`src/rtl/spi_mem_loader.sv`:
```
// spi_mem_loader: serial frame loader for the instruction and data caches.
// A frame is {cmd, addr, data}, sent MSB first with one bit per clk cycle
// while one chip select is low. Writes go out as a one-cycle strobe. Reads
// from the data cache are returned on miso during the data slots.
// Ports:
//   clk, rst         clock, synchronous active-high reset
//   cs_i_n, cs_d_n   instruction / data cache chip selects (active low)
//   mosi, miso       serial in / serial read data out
//   proc_en          processor running: frames are refused or aborted
//   rd_addr_o        data-cache read address
//   rd_data_i        data-cache combinational read data
//   wr_en_o          write strobe, with wr_tgt_o / wr_addr_o / wr_data_o
//   busy_o           high whenever the loader is not idle
//   frame_err_o      one-cycle pulse for each discarded frame
//   wr_cnt_o         committed write counter (wraps)
module spi_mem_loader #(
  parameter int unsigned DATA_W  = 8,
  parameter int unsigned ADDR_W  = 4,
  parameter int unsigned D_DEPTH = 15,
  parameter int unsigned CNT_W   = 8
) (
  input  logic              clk,
  input  logic              rst,
  input  logic              cs_i_n,
  input  logic              cs_d_n,
  input  logic              mosi,
  input  logic              proc_en,
  output logic              miso,
  output logic [ADDR_W-1:0] rd_addr_o,
  input  logic [DATA_W-1:0] rd_data_i,
  output logic              wr_en_o,
  output logic              wr_tgt_o,
  output logic [ADDR_W-1:0] wr_addr_o,
  output logic [DATA_W-1:0] wr_data_o,
  output logic              busy_o,
  output logic              frame_err_o,
  output logic [CNT_W-1:0]  wr_cnt_o
);

  localparam int unsigned FRAME_W = 1 + ADDR_W + DATA_W;
  localparam int unsigned PAY_W   = ADDR_W + DATA_W;
  localparam int unsigned BIT_W   = $clog2(FRAME_W + 1);
  localparam int unsigned SLOT0   = 1 + ADDR_W;

  localparam logic [1:0] IDLE    = 2'd0;
  localparam logic [1:0] SHIFT   = 2'd1;
  localparam logic [1:0] COMMIT  = 2'd2;
  localparam logic [1:0] WAIT_CS = 2'd3;

  logic [1:0]        state;
  logic [1:0]        state_nxt;
  logic [BIT_W-1:0]  bit_cnt;
  logic [PAY_W-2:0]  sr;
  logic              cmd_rd;
  logic [DATA_W-1:0] out_sr;

  logic              sel_ok;
  logic              frame_start;
  logic              idle_clash;
  logic              shift_en;
  logic              frame_abort;
  logic              frame_done;
  logic [PAY_W-1:0]  frame_nxt;
  logic [ADDR_W-1:0] nxt_addr;
  logic [DATA_W-1:0] nxt_data;
  logic              range_bad;
  logic              commit_wr;
  logic              commit_bad;
  logic              rd_active;
  logic              slot0;
  logic              in_slots;
  logic              addr_last;

  // Next state and per-cycle frame events
  always_comb begin
    state_nxt   = state;
    frame_start = 1'b0;
    idle_clash  = 1'b0;
    shift_en    = 1'b0;
    frame_abort = 1'b0;
    frame_done  = 1'b0;
    // Transfer continues only while the latched select alone is low
    sel_ok = wr_tgt_o ? (!cs_d_n && cs_i_n && !proc_en)
                      : (!cs_i_n && cs_d_n && !proc_en);
    case (state)
      IDLE: begin
        if (!proc_en) begin
          if (!cs_i_n && !cs_d_n) begin
            idle_clash = 1'b1;
            state_nxt  = WAIT_CS;
          end else if (cs_i_n != cs_d_n) begin
            frame_start = 1'b1;
            state_nxt   = SHIFT;
          end
        end
      end
      SHIFT: begin
        if (sel_ok) begin
          shift_en = 1'b1;
          if (bit_cnt == BIT_W'(FRAME_W - 1)) begin
            frame_done = 1'b1;
            state_nxt  = COMMIT;
          end
        end else begin
          frame_abort = 1'b1;
          state_nxt   = WAIT_CS;
        end
      end
      COMMIT:  state_nxt = WAIT_CS;
      WAIT_CS: if (cs_i_n && cs_d_n) state_nxt = IDLE;
      default: state_nxt = IDLE;
    endcase
  end

  // Frame decode: fields as they will stand once this cycle's bit is in
  always_comb begin
    frame_nxt  = {sr, mosi};
    nxt_addr   = frame_nxt[PAY_W-1 -: ADDR_W];
    nxt_data   = frame_nxt[DATA_W-1:0];
    range_bad  = wr_tgt_o && (32'(nxt_addr) >= D_DEPTH);
    commit_wr  = frame_done && !cmd_rd && !range_bad;
    commit_bad = frame_done && !cmd_rd && range_bad;
    rd_active  = (state == SHIFT) && cmd_rd && wr_tgt_o;
    addr_last  = rd_active && shift_en && (bit_cnt == BIT_W'(SLOT0 - 1));
    slot0      = rd_active && sel_ok && (bit_cnt == BIT_W'(SLOT0));
    in_slots   = rd_active && sel_ok && (bit_cnt >= BIT_W'(SLOT0));
  end

  // Slot 0 comes straight from the cache; later slots from the shift register
  always_comb begin
    miso = 1'b0;
    if (slot0)         miso = rd_data_i[DATA_W-1];
    else if (in_slots) miso = out_sr[DATA_W-1];
  end

  // State register and datapath
  always_ff @(posedge clk) begin
    if (rst) begin
      state       <= IDLE;
      bit_cnt     <= '0;
      sr          <= '0;
      cmd_rd      <= 1'b0;
      out_sr      <= '0;
      rd_addr_o   <= '0;
      wr_en_o     <= 1'b0;
      wr_tgt_o    <= 1'b0;
      wr_addr_o   <= '0;
      wr_data_o   <= '0;
      busy_o      <= 1'b0;
      frame_err_o <= 1'b0;
      wr_cnt_o    <= '0;
    end else begin
      state       <= state_nxt;
      busy_o      <= (state_nxt != IDLE);
      frame_err_o <= idle_clash | frame_abort | commit_bad;
      wr_en_o     <= commit_wr;

      if (frame_start) begin
        sr       <= '0;
        cmd_rd   <= mosi;
        wr_tgt_o <= cs_i_n;
        bit_cnt  <= BIT_W'(1);
      end else if (shift_en) begin
        sr      <= frame_nxt[PAY_W-2:0];
        bit_cnt <= bit_cnt + BIT_W'(1);
      end

      if (commit_wr) begin
        wr_addr_o <= nxt_addr;
        wr_data_o <= nxt_data;
      end

      if (addr_last) rd_addr_o <= frame_nxt[ADDR_W-1:0];

      if (slot0)         out_sr <= {rd_data_i[DATA_W-2:0], 1'b0};
      else if (in_slots) out_sr <= {out_sr[DATA_W-2:0], 1'b0};

      // Count lands on the edge that ends the strobe cycle
      if ((state == COMMIT) && wr_en_o) wr_cnt_o <= wr_cnt_o + CNT_W'(1);
    end
  end

endmodule

```
`config.mk`:
```
export PLATFORM = ihp-sg13g2
export DESIGN_NAME = spi_mem_loader
export DESIGN_NICKNAME = d
export VERILOG_FILES = /design/src/rtl/spi_mem_loader.sv
export SDC_FILE = /design/constraint.sdc
export NUM_CORES = 1
export LEC_CHECK = 0
export ABC_CLOCK_PERIOD_IN_PS = 1800
export BUFFER_PORTS_ARGS = -buffer_cell sg13g2_buf_1
export CAP_MARGIN = 15
export CORE_ASPECT_RATIO = 1.25
export CORE_UTILIZATION = 39
export DETAILED_ROUTE_END_ITERATION = 6
export GPL_ROUTABILITY_DRIVEN = 0
export SYNTH_ARGS = -nofsm -noshare
export SYNTH_HDL_FRONTEND = slang
export SYNTH_SLANG_ARGS = --single-unit
```
`constraint.sdc`:
```
create_clock -name clk -period 1.8 [get_ports clk]
set_input_delay 0.09 -clock clk [delete_from_list [all_inputs] [get_ports clk]]
set_output_delay 0.09 -clock clk [all_outputs]
set_load 0.01 [all_outputs]
```
Word-level counts from Yosys, hierarchy flattened
Cells that the tools add are included.
- flip-flop bits (word level): 53
- latch bits: 0
- memory bits (writable): 0
- bits in read-only memories: 0
- word-level logic and storage cells: 83
- memories kept: 0
- $add $sub $neg: 2
- multiply operators: 0
- div/mod/pow operators: 0
- $lt $le $gt $ge: 2
- equality and inequality tests: 7
- shift-type cells: 0
- mux-type cells: 28
- bitwise gates (word level): 2
- reductions and logical operators: 28
- operator list (cell ; count):
    1-bit 2-to-1 mux ; 19
    1-bit logical AND ; 18
    8-bit 2-to-1 mux ; 2
    2-bit 2-to-1 mux ; 6
    8-bit by 1-bit adder with 8-bit output (second input constant) ; 1
    4-bit by 3-bit equality test with 1-bit output (second input constant) ; 2
    2-bit one-hot mux with 4 select lines ; 1
    2-bit nonzero test ; 3
    1-bit logical NOT ; 5
    4-bit by 1-bit adder with 4-bit output (second input constant) ; 1
    2-bit equality test (second input constant) ; 2
    4-bit equality test (second input constant) ; 1
    4-bit by 3-bit greater-or-equal comparator with 1-bit output (second input constant) ; 1
    4-bit greater-or-equal comparator (second input constant) ; 1
    2-bit by 1-bit equality test with 1-bit output (second input constant) ; 1
    2-bit logical NOT ; 1
    1-bit OR ; 2
    2-bit OR reduction ; 1
    1-bit inequality test ; 1

Longest topological paths before layout
Gate-level depths: netlist of run 1.
- depth after elaboration: 9
- depth in mapped cells: 9

Worst setup path after synthesis of run 1
Ideal clock, no wire load.
- path type: reg-to-reg
- start: register wr_tgt_o
- end: register wr_data_o[3]
- library setup time: 0.125 ns
- arrival: 1.061 ns
- required time: 1.675 ns
- setup slack: 0.615 ns
- cell stages (with the launch flop): 9
- buffers on the path: 4
- cell sequence: dfrbpq_1 > buf_2 > mux2_1 > buf_4 > nand3b_1 > buf_4 > buf_8 > mux2_1 > nor2b_1
- cells in the longest elaborated chain, start to end: 5
- ends and longest elaborated chain (item ; line ; source):
    from (decl) ; 32 ; output logic wr_tgt_o,
    from (signal assigned) ; 161 ; wr_tgt_o <= cs_i_n;
    1-bit 2-to-1 mux ; 83 ; sel_ok = wr_tgt_o ? (!cs_d_n && cs_i_n && !proc_en)
    1-bit 2-to-1 mux ; 98 ; if (sel_ok) begin
    1-bit 2-to-1 mux ; 85 ; case (state)
    1-bit logical AND ; 121 ; commit_wr = frame_done && !cmd_rd && !range_bad;
    1-bit logical AND (*) ; 121 ;
    to (signal assigned) ; 170 ; wr_data_o <= nxt_data;
    to (decl) ; 34 ; output logic [DATA_W-1:0] wr_data_o,
Mark *: on every way between the ends. The rest lies on a longest branch, timed or not.
A chain may end at the register's enable or synchronous reset.

Final worst setup path of run 1
- start: register state[1]
- end: output port miso
- cells in the longest elaborated chain, start to end: 7
- ends and longest elaborated chain (item ; line ; source):
    from (decl) ; 50 ; logic [1:0] state;
    from (signal assigned) ; 153 ; state <= state_nxt;
    2-bit by 1-bit equality test with 1-bit output (*) ; 123 ; rd_active = (state == SHIFT) && cmd_rd && wr_tgt_o;
    1-bit logical AND (*) (2 in a row) ; 123 ;
    1-bit logical AND (*) ; 125, 126 ;
    1-bit logical AND ; 126 ; in_slots = rd_active && sel_ok && (bit_cnt >= BIT_W'(SLOT0));
    1-bit 2-to-1 mux ; 133 ; else if (in_slots) miso = out_sr[DATA_W-1];
    1-bit 2-to-1 mux (*) ; 132 ; if (slot0) miso = rd_data_i[DATA_W-1];
    to (decl) ; 28 ; output logic miso,
Marks and branches as above.

==> results.cfg, run 1 <==
[run_status]
status = complete, no violations

[sta]
fin_skew_ps = 5.25
setup_viol = 0
grt_setup_unrepaired = no
min_period_ps = 1610
report.final.slew_viol_count = 0
slew_headroom_pct = 82.3
hold_viol = 0
fin_setup_tns_ps = 0
fmaxAchievable_mhz = 620
drv_fanout = 0
fin_crit_sh_pct = 89.5
hold_slack_ps = 33.4
worst_pin_slew_ps = 444

[cts]
h-tree-depth = 3
path_clk_slew_ps = 50
post_cts_resized = 0
clockRootBuffer = buf_4
cts_buffers = 9
postCtsHoldBufs = 0
clkLatencyLatePin_ps = 240
cts_sinks = 53
postCtsSetupRepairBufs = 0
cts_buffer_depth = 2
tritoncts = done

[floorplanning]
die_y_um = 160
die_area_mm2 = 0.0215
initial_core_util_pct = 40.3
n_tap_cell = 0
chipWidth_um = 135
pin_count = 43
num_rows = 32
core_area_mm2 = 0.0120

[global_route]
grt_max_degree = 9
grt_pass1_vias = 2096
grt_pass1_wl_um = 12700
antenna_found_initial = 0
grt_usage_pct = 5.30
grt.overflow.total = 0

[worst_setup_path]
cp_max_fo = 8
cp-start-kind = flop
slowest_stage = nor3_1
cpPeakStageDelay_ps = 390
worstPathCellList = nor2_1 > nand2_2 > nor3_1 > nand3_1 > o21ai_1 > buf_1
cp.required_ps = 1710
cp.arrival_ps = 1520
path_class = reg -> out
end_kind = primary output

[drt]
remaining_drc_errors = 0
routedLengthmetal2_um = 4580
firstDrtPassIters = 4
wl_per_cell_um = 20.8
vias = 2005
totalWireLength_um = 7850
metal4WireLength_um = 90
dr.max_layer_used = Metal4
dr.first_iter.drc_count = 94
viasPerCell = 5.32
metal3_length_um = 3180
antenna_left = 0

[pwr]
total_power_mw = 2.15
cellPowerDensity_mw_per_mm2 = 383
ir_worst_vdd_mv = 3.11
cellLeakagePower_nw = 413

[cells_and_area]
nFillCells = 737
mostFrequentLayoutCells = buf_1 (59), dfrbpq_1 (53), tiehi (53)
area_growth_pct = 15.8
multi_input_area_mm2 = 0.00199
n_antenna_cell = 0
drive_above_1_share_pct = 5.31
seq_area_mm2 = 0.00260
mostFrequentLayoutCell = buf_1
layout.nets = 390

[logic_synthesis]
syn_area_mm2 = 0.00484
yosys.cell_types.count = 31
synth_top_area_share_pct = 53.7
synth_seq_cells = 53
synthFlopType = dfrbpq_1
synth_top_area_cell = dfrbpq_1
syn-instance-count = 271
ys_top_cells_by_area = dfrbpq_1 (54%), mux2_1 (5.6%), nand2_1 (5.2%)
yosysSeqAreaShare_pct = 53.7
synth.avg_cell_area_um2 = 17.9
ys_warn_count = 1

[run]
maxCapViolations = 0

[placement]
dp_hpwl_um = 6110
port_buffers = 42

[min_path]
worstHoldPathType = in -> reg
[registers in the layout, indices dropped and copies added, names as in the netlist]
register,cells
state,2
wr_en_o,1
wr_cnt_o,8
out_sr,7
cmd_rd,1
sr,11
busy_o,1
rd_addr_o,4
frame_err_o,1
wr_data_o,8
wr_addr_o,4
bit_cnt,4
wr_tgt_o,1
[worst paths after layout]
kind	start	to	slack [ps]	cells past startpoint
worst max-delay path	state[1]	miso	190	6
worst min-delay path	rd_data_i[0]	out_sr[1]	30	3
worst max register to register	state[1]	sr[1]	400	7
worst min register to register	wr_addr_o[1]	wr_addr_o[1]	310	2
[power breakdown]
part	internal, mW	switching (mW)
clock	0.189	0.253
combinational	0.0301	0.0617
sequential	1.60	0.00946
total	1.82	0.324
[cell usage after synthesis (2+ instances only)]
master / number
nand3b_1: 2
mux2_1: 15
buf_8: 2
nor4_2: 9
nor2_1: 28
o21ai_1: 3
a221oi_1: 3
inv_1: 11
or2_1: 5
nand2_1: 35
nor3_1: 18
xnor2_1: 8
a21oi_1: 18
nand4_1: 4
nand3_1: 4
nor2b_1: 15
nor4_1: 3
or3_1: 2
xor2_1: 4
a22oi_1: 2
buf_2: 5
buf_4: 3
nand2b_1: 5
or4_1: 2
buf_1: 7
dfrbpq_1: 53
[metrics by stage]
| step | util (%) | instance area [µm²] | setup WS (ps) | cells |
|---|---|---|---|---|
| global route | 46.6 | 5600 | 14.0 | 377 |
| CTS | 46.6 | 5600 | 192 | 377 |
| global placement | 45.4 | 5460 | 396 | 365 |
| finish | 46.6 | 5600 | 188 | 377 |
| floorplan | - | 5220 | 615 | 323 |
| detailed placement | 45.4 | 5460 | 364 | 365 |
[layer usage]
| metal | global-route usage [%] | vias up |
|---|---|---|
| Metal5 | 0 | - |
| Metal4 | 0 | 0 |
| Metal3 | 7.51 | 29 |
| Metal2 | 14.4 | 858 |
| Metal1 | - | 1118 |
[logic make-up (layout without fill, tap and decap cells)]
family / count (synthesis) / after routing / share of synthesized area, %
compound gates: 27 / 27 / 5.55
xor+xnor: 12 / 12 / 3.60
buf+inv: 28 / 82 / 5.10
flops: 53 / 53 / 53.7
mux: 15 / 15 / 5.62
other cells: 1 / 53 / 0.150
simple gates: 135 / 135 / 26.3
[critical path: cells and delay by family, from the launching register on]
kind,cells,cell delay [ps]
AOI/OAI and AO/OA,1,70
buffers and inverters,1,120
DFF,1,240
and+or+nand+nor,4,850
[final cells by class]
class                           count  area share [%]
Inverter                           11            1.07
Timing Repair Buffer               59            7.64
Sequential cell                    53            46.3
Clock inverter                      3           0.291
Clock buffer                        9            2.33
Tie cell                           53            6.86
Multi-Input combinational cell    189            35.5
Note: power is estimated with default switching activity, not from simulation.
==> run 2: changes to the inputs <==
--- a/config.mk
+++ b/config.mk
@@ -9,9 +9,10 @@
 export BUFFER_PORTS_ARGS = -buffer_cell sg13g2_buf_1
 export CAP_MARGIN = 15
 export CORE_ASPECT_RATIO = 1.25
-export CORE_UTILIZATION = 39
+export CORE_UTILIZATION = 45
 export DETAILED_ROUTE_END_ITERATION = 6
 export GPL_ROUTABILITY_DRIVEN = 0
+export PLACE_DENSITY = 0.67
 export SYNTH_ARGS = -nofsm -noshare
 export SYNTH_HDL_FRONTEND = slang
 export SYNTH_SLANG_ARGS = --single-unit
==> results.cfg, run 2 (synthesis gave the netlist of run 1 again) <==
[worst_setup_path]
end_kind = primary output
cp_max_fo = 8
cp-start-kind = flop
path_class = reg -> out
cp.required_ps = 1710
cp.arrival_ps = 1480

[floorplanning]
initial_core_util_pct = 46.3
pin_count = 43
chipWidth_um = 128
num_rows = 30
die_area_mm2 = 0.0193
n_tap_cell = 0
core_area_mm2 = 0.0105
die_y_um = 151

[global_route]
grt_pass1_wl_um = 13100
grt_max_degree = 9
grt.overflow.total = 0
grt_pass1_vias = 2136
antenna_found_initial = 0
grt_usage_pct = 6.15

[cts]
cts_buffer_depth = 2
post_cts_resized = 0
clkLatencyLatePin_ps = 240
h-tree-depth = 3
clockRootBuffer = buf_4
cts_sinks = 53
path_clk_slew_ps = 50
postCtsSetupRepairBufs = 0
postCtsHoldBufs = 0
cts_buffers = 9
tritoncts = done

[sta]
min_period_ps = 1570
fin_setup_tns_ps = 0
grt_setup_unrepaired = no
worst_pin_slew_ps = 425
drv_fanout = 0
slew_headroom_pct = 83.1
fmaxAchievable_mhz = 637
report.final.slew_viol_count = 0
fin_skew_ps = 4.85
hold_viol = 0
fin_crit_sh_pct = 87.2
setup_viol = 0

[placement]
port_buffers = 42
dp_hpwl_um = 6100

[min_path]
worstHoldPathType = in -> reg

[pwr]
cellLeakagePower_nw = 316
ir_worst_vdd_mv = 3.53
cellPowerDensity_mw_per_mm2 = 382

[run]
maxCapViolations = 0

[cells_and_area]
final_util_pct = 53.8
mostFrequentLayoutCell = buf_1
layout.nets = 391
n_antenna_cell = 0
reg_top3 = sr (11), wr_cnt_o (8), wr_data_o (8)
area_growth_pct = 16.2
largest-register = sr
largest_register_ffs = 11
mostFrequentLayoutCells = buf_1 (58), dfrbpq_1 (53), tiehi (53)
drive_above_1_share_pct = 5.82

[drt]
firstDrtPassIters = 4
totalWireLength_um = 7870
wl_per_cell_um = 20.8
remaining_drc_errors = 0
dr.first_iter.drc_count = 85
viasPerCell = 5.22
antenna_left = 0
vias = 1972

[run_status]
status = complete, no violations
==> run 2: cell types whose count changed in the layout (fill, tap and decap cells not counted) <==
cell,change
buf_4,+1
buf_2,+1
buf_1,-1
==> run 2: power by group <==
group / switching (mW) / internal (mW) / total (mW)
Sequential: 0.00859 / 1.60 / 1.61
Combinational: 0.0624 / 0.0306 / 0.0930
Clock: 0.256 / 0.189 / 0.446
==> run 2: path summary, 6_finish.rpt <==
kind | startpoint | end | slack (ps) | cells past startpoint
setup reg to reg | state[1] | wr_data_o[6] | 310 | 6
hold / removal | rd_data_i[0] | out_sr[1] | 40 | 3
setup / recovery | state[1] | miso | 230 | 6
hold reg to reg | wr_addr_o[2] | wr_addr_o[2] | 310 | 2
==> run 2: per-layer routing <==
| metal | wire [µm] | share of wire (%) | global-route usage, % |
|---|---|---|---|
| Metal2 | 4430 | 56 | 16.3 |
| Metal5 | 0 | 0 | 0 |
| Metal3 | 3310 | 42 | 9.15 |
| Metal4 | 120 | 1.5 | 0.0499 |
==> run 2: layout make-up <==
type,count,area [µm²]
Fill cell,609,4830
Clock buffer,9,131
Clock inverter,3,16.3
Inverter,11,59.9
Timing Repair Buffer,60,445
Tie cell,53,385
Multi-Input combinational cell,189,1990
Sequential cell,53,2600
==> run 2: per-stage QoR <==
step	worst slack (ps)	std cells	hold WS (ps)	area (µm²)	power (mW)
floorplan	615	323	193	5220	1.70
global placement	379	366	285	5470	1.72
detailed placement	328	366	287	5470	1.72
CTS	220	378	30.0	5620	2.16
global route	32.6	378	50.4	5620	2.22
finish	231	378	39.9	5620	2.15
==> run 2: worst max-delay path: stages, from the launching register on <==
cell      delay, ps
dfrbpq_1        240
nor2_1          160
nand2_2         120
nor3_1          380
nand3_1         160
o21ai_1          70
buf_1           120
==> run 3: changes to the inputs <==
--- a/config.mk
+++ b/config.mk
@@ -5,7 +5,7 @@
 export SDC_FILE = /design/constraint.sdc
 export NUM_CORES = 1
 export LEC_CHECK = 0
-export ABC_CLOCK_PERIOD_IN_PS = 1800
+export ABC_CLOCK_PERIOD_IN_PS = 1900
 export BUFFER_PORTS_ARGS = -buffer_cell sg13g2_buf_1
 export CAP_MARGIN = 15
 export CORE_ASPECT_RATIO = 1.25
==> constraint.sdc (replaced) <==
create_clock -name clk -period 1.9 [get_ports clk]
set_input_delay 0.19 -clock clk [delete_from_list [all_inputs] [get_ports clk]]
set_output_delay 0.19 -clock clk [all_outputs]
set_load 0.01 [all_outputs]
==> results.cfg, run 3 (synthesis gave the netlist of run 1 again) <==
[global_route]
grt_usage_pct = 5.90
grt_max_degree = 9
grt_pass1_vias = 2132
grt.overflow.total = 0
grt_pass1_wl_um = 12600
antenna_found_initial = 0

[min_path]
hold_path_startpoint = rd_data_i[0]
whs_endpoint = out_sr[1]
hold_path_depth = 3
worstHoldPathType = in -> reg

[worst_setup_path]
cp_max_fo = 8
timing.rr.start = state[1]
r2r_slack_ps = 440
cp.arrival_ps = 1410
cp-startpoint = wr_tgt_o
path_class = reg -> out
end_kind = primary output
r2r_cells = 6
cp.required_ps = 1710
r2r-end = wr_data_o[0]
cp-start-kind = flop

[cells_and_area]
final-instance-count-excl-fill = 379
mostFrequentLayoutCell = buf_1
largest-register = sr
n_antenna_cell = 0
reg_top3 = sr (11), wr_cnt_o (8), wr_data_o (8)
nFillCells = 589
drive_above_1_share_pct = 5.54
mostFrequentLayoutCells = buf_1 (60), dfrbpq_1 (53), tiehi (53)
layout.nets = 392
largest_register_ffs = 11
area_growth_pct = 16.2

[placement]
placed_cells = 367
dp_hpwl_um = 5860
port_buffers = 42

[drt]
firstDrtPassIters = 4
totalWireLength_um = 7590
viasPerCell = 5.24
remaining_drc_errors = 0
wl_per_cell_um = 20.0
dr.first_iter.drc_count = 63
antenna_left = 0
vias = 1985

[floorplanning]
num_rows = 30
chipWidth_um = 128
n_tap_cell = 0
initial_core_util_pct = 46.3
pin_count = 43
die_area_mm2 = 0.0193
core_area_mm2 = 0.0105
die_y_um = 151

[sta]
setup_viol = 0
worst_pin_slew_ps = 315
fmaxAchievable_mhz = 627
report.final.slew_viol_count = 0
hold_viol = 0
grt_setup_unrepaired = no
hold_slack_ps = 131
fin_skew_ps = 3.67
drv_fanout = 0
fin_crit_sh_pct = 84.0
fin_setup_tns_ps = 0
slew_headroom_pct = 87.5
min_period_ps = 1600

[run]
maxCapViolations = 0

[cts]
postCtsHoldBufs = 0
path_clk_slew_ps = 50
postCtsSetupRepairBufs = 0
clockRootBuffer = buf_4
cts_buffers = 9
cts_sinks = 53
tritoncts = done
cts_buffer_depth = 2
clkLatencyLatePin_ps = 230
post_cts_resized = 0
h-tree-depth = 3

[pwr]
cellLeakagePower_nw = 319
ir_worst_vdd_mv = 6.81
cellPowerDensity_mw_per_mm2 = 361

[run_status]
status = complete, no violations
## run 3: worst max path at each step
stage	endpoint	slack, ps	depth (start not counted)
after CTS	miso	270	5
after floorplan	miso	710	6
after global placement	sr[5]	450	8
final	miso	300	5
after global routing	miso	130	5
after detailed placement	wr_data_o[0]	430	7
## run 3: cell type report
class                   instances  area (µm²)  area share, %
multi-input cells             189        1990           35.4
flip-flops and latches         53        2600           46.2
inverters                      11        59.9           1.07
repair buffers                 61         445           7.91
clock inverters                 3        16.3          0.291
clock buffers                   9         131           2.32
tie cells                      53         385           6.84
## run 3: power by group
part / internal, mW / switching [mW]
registers: 1.52 / 0.00778
logic: 0.0288 / 0.0588
clock network: 0.179 / 0.238
total: 1.73 / 0.304
## run 3: routing by layer
metal	wire, µm	share of wire [%]	track usage (%)
Metal5	0	0	0
Metal4	89	1.2	0
Metal3	3190	42	8.58
Metal2	4310	57	15.9
## run 3: per-stage QoR
step	utilization, %	total power, mW	setup slack (ps)	instance area (µm²)
final	53.8	2.03	304	5620
after floorplan	-	1.61	709	5220
after detailed placement	52.4	1.63	427	5470
after CTS	53.8	2.05	270	5620
after global routing	53.8	2.10	134	5620
after global placement	52.4	1.63	453	5470
## run 3: critical path, cell delays in order, from the launching register on
cell and delay [ps]:
dfrbpq_1 220, buf_1 170, nand4_1 230, or4_1 330
o21ai_1 110, buf_1 110
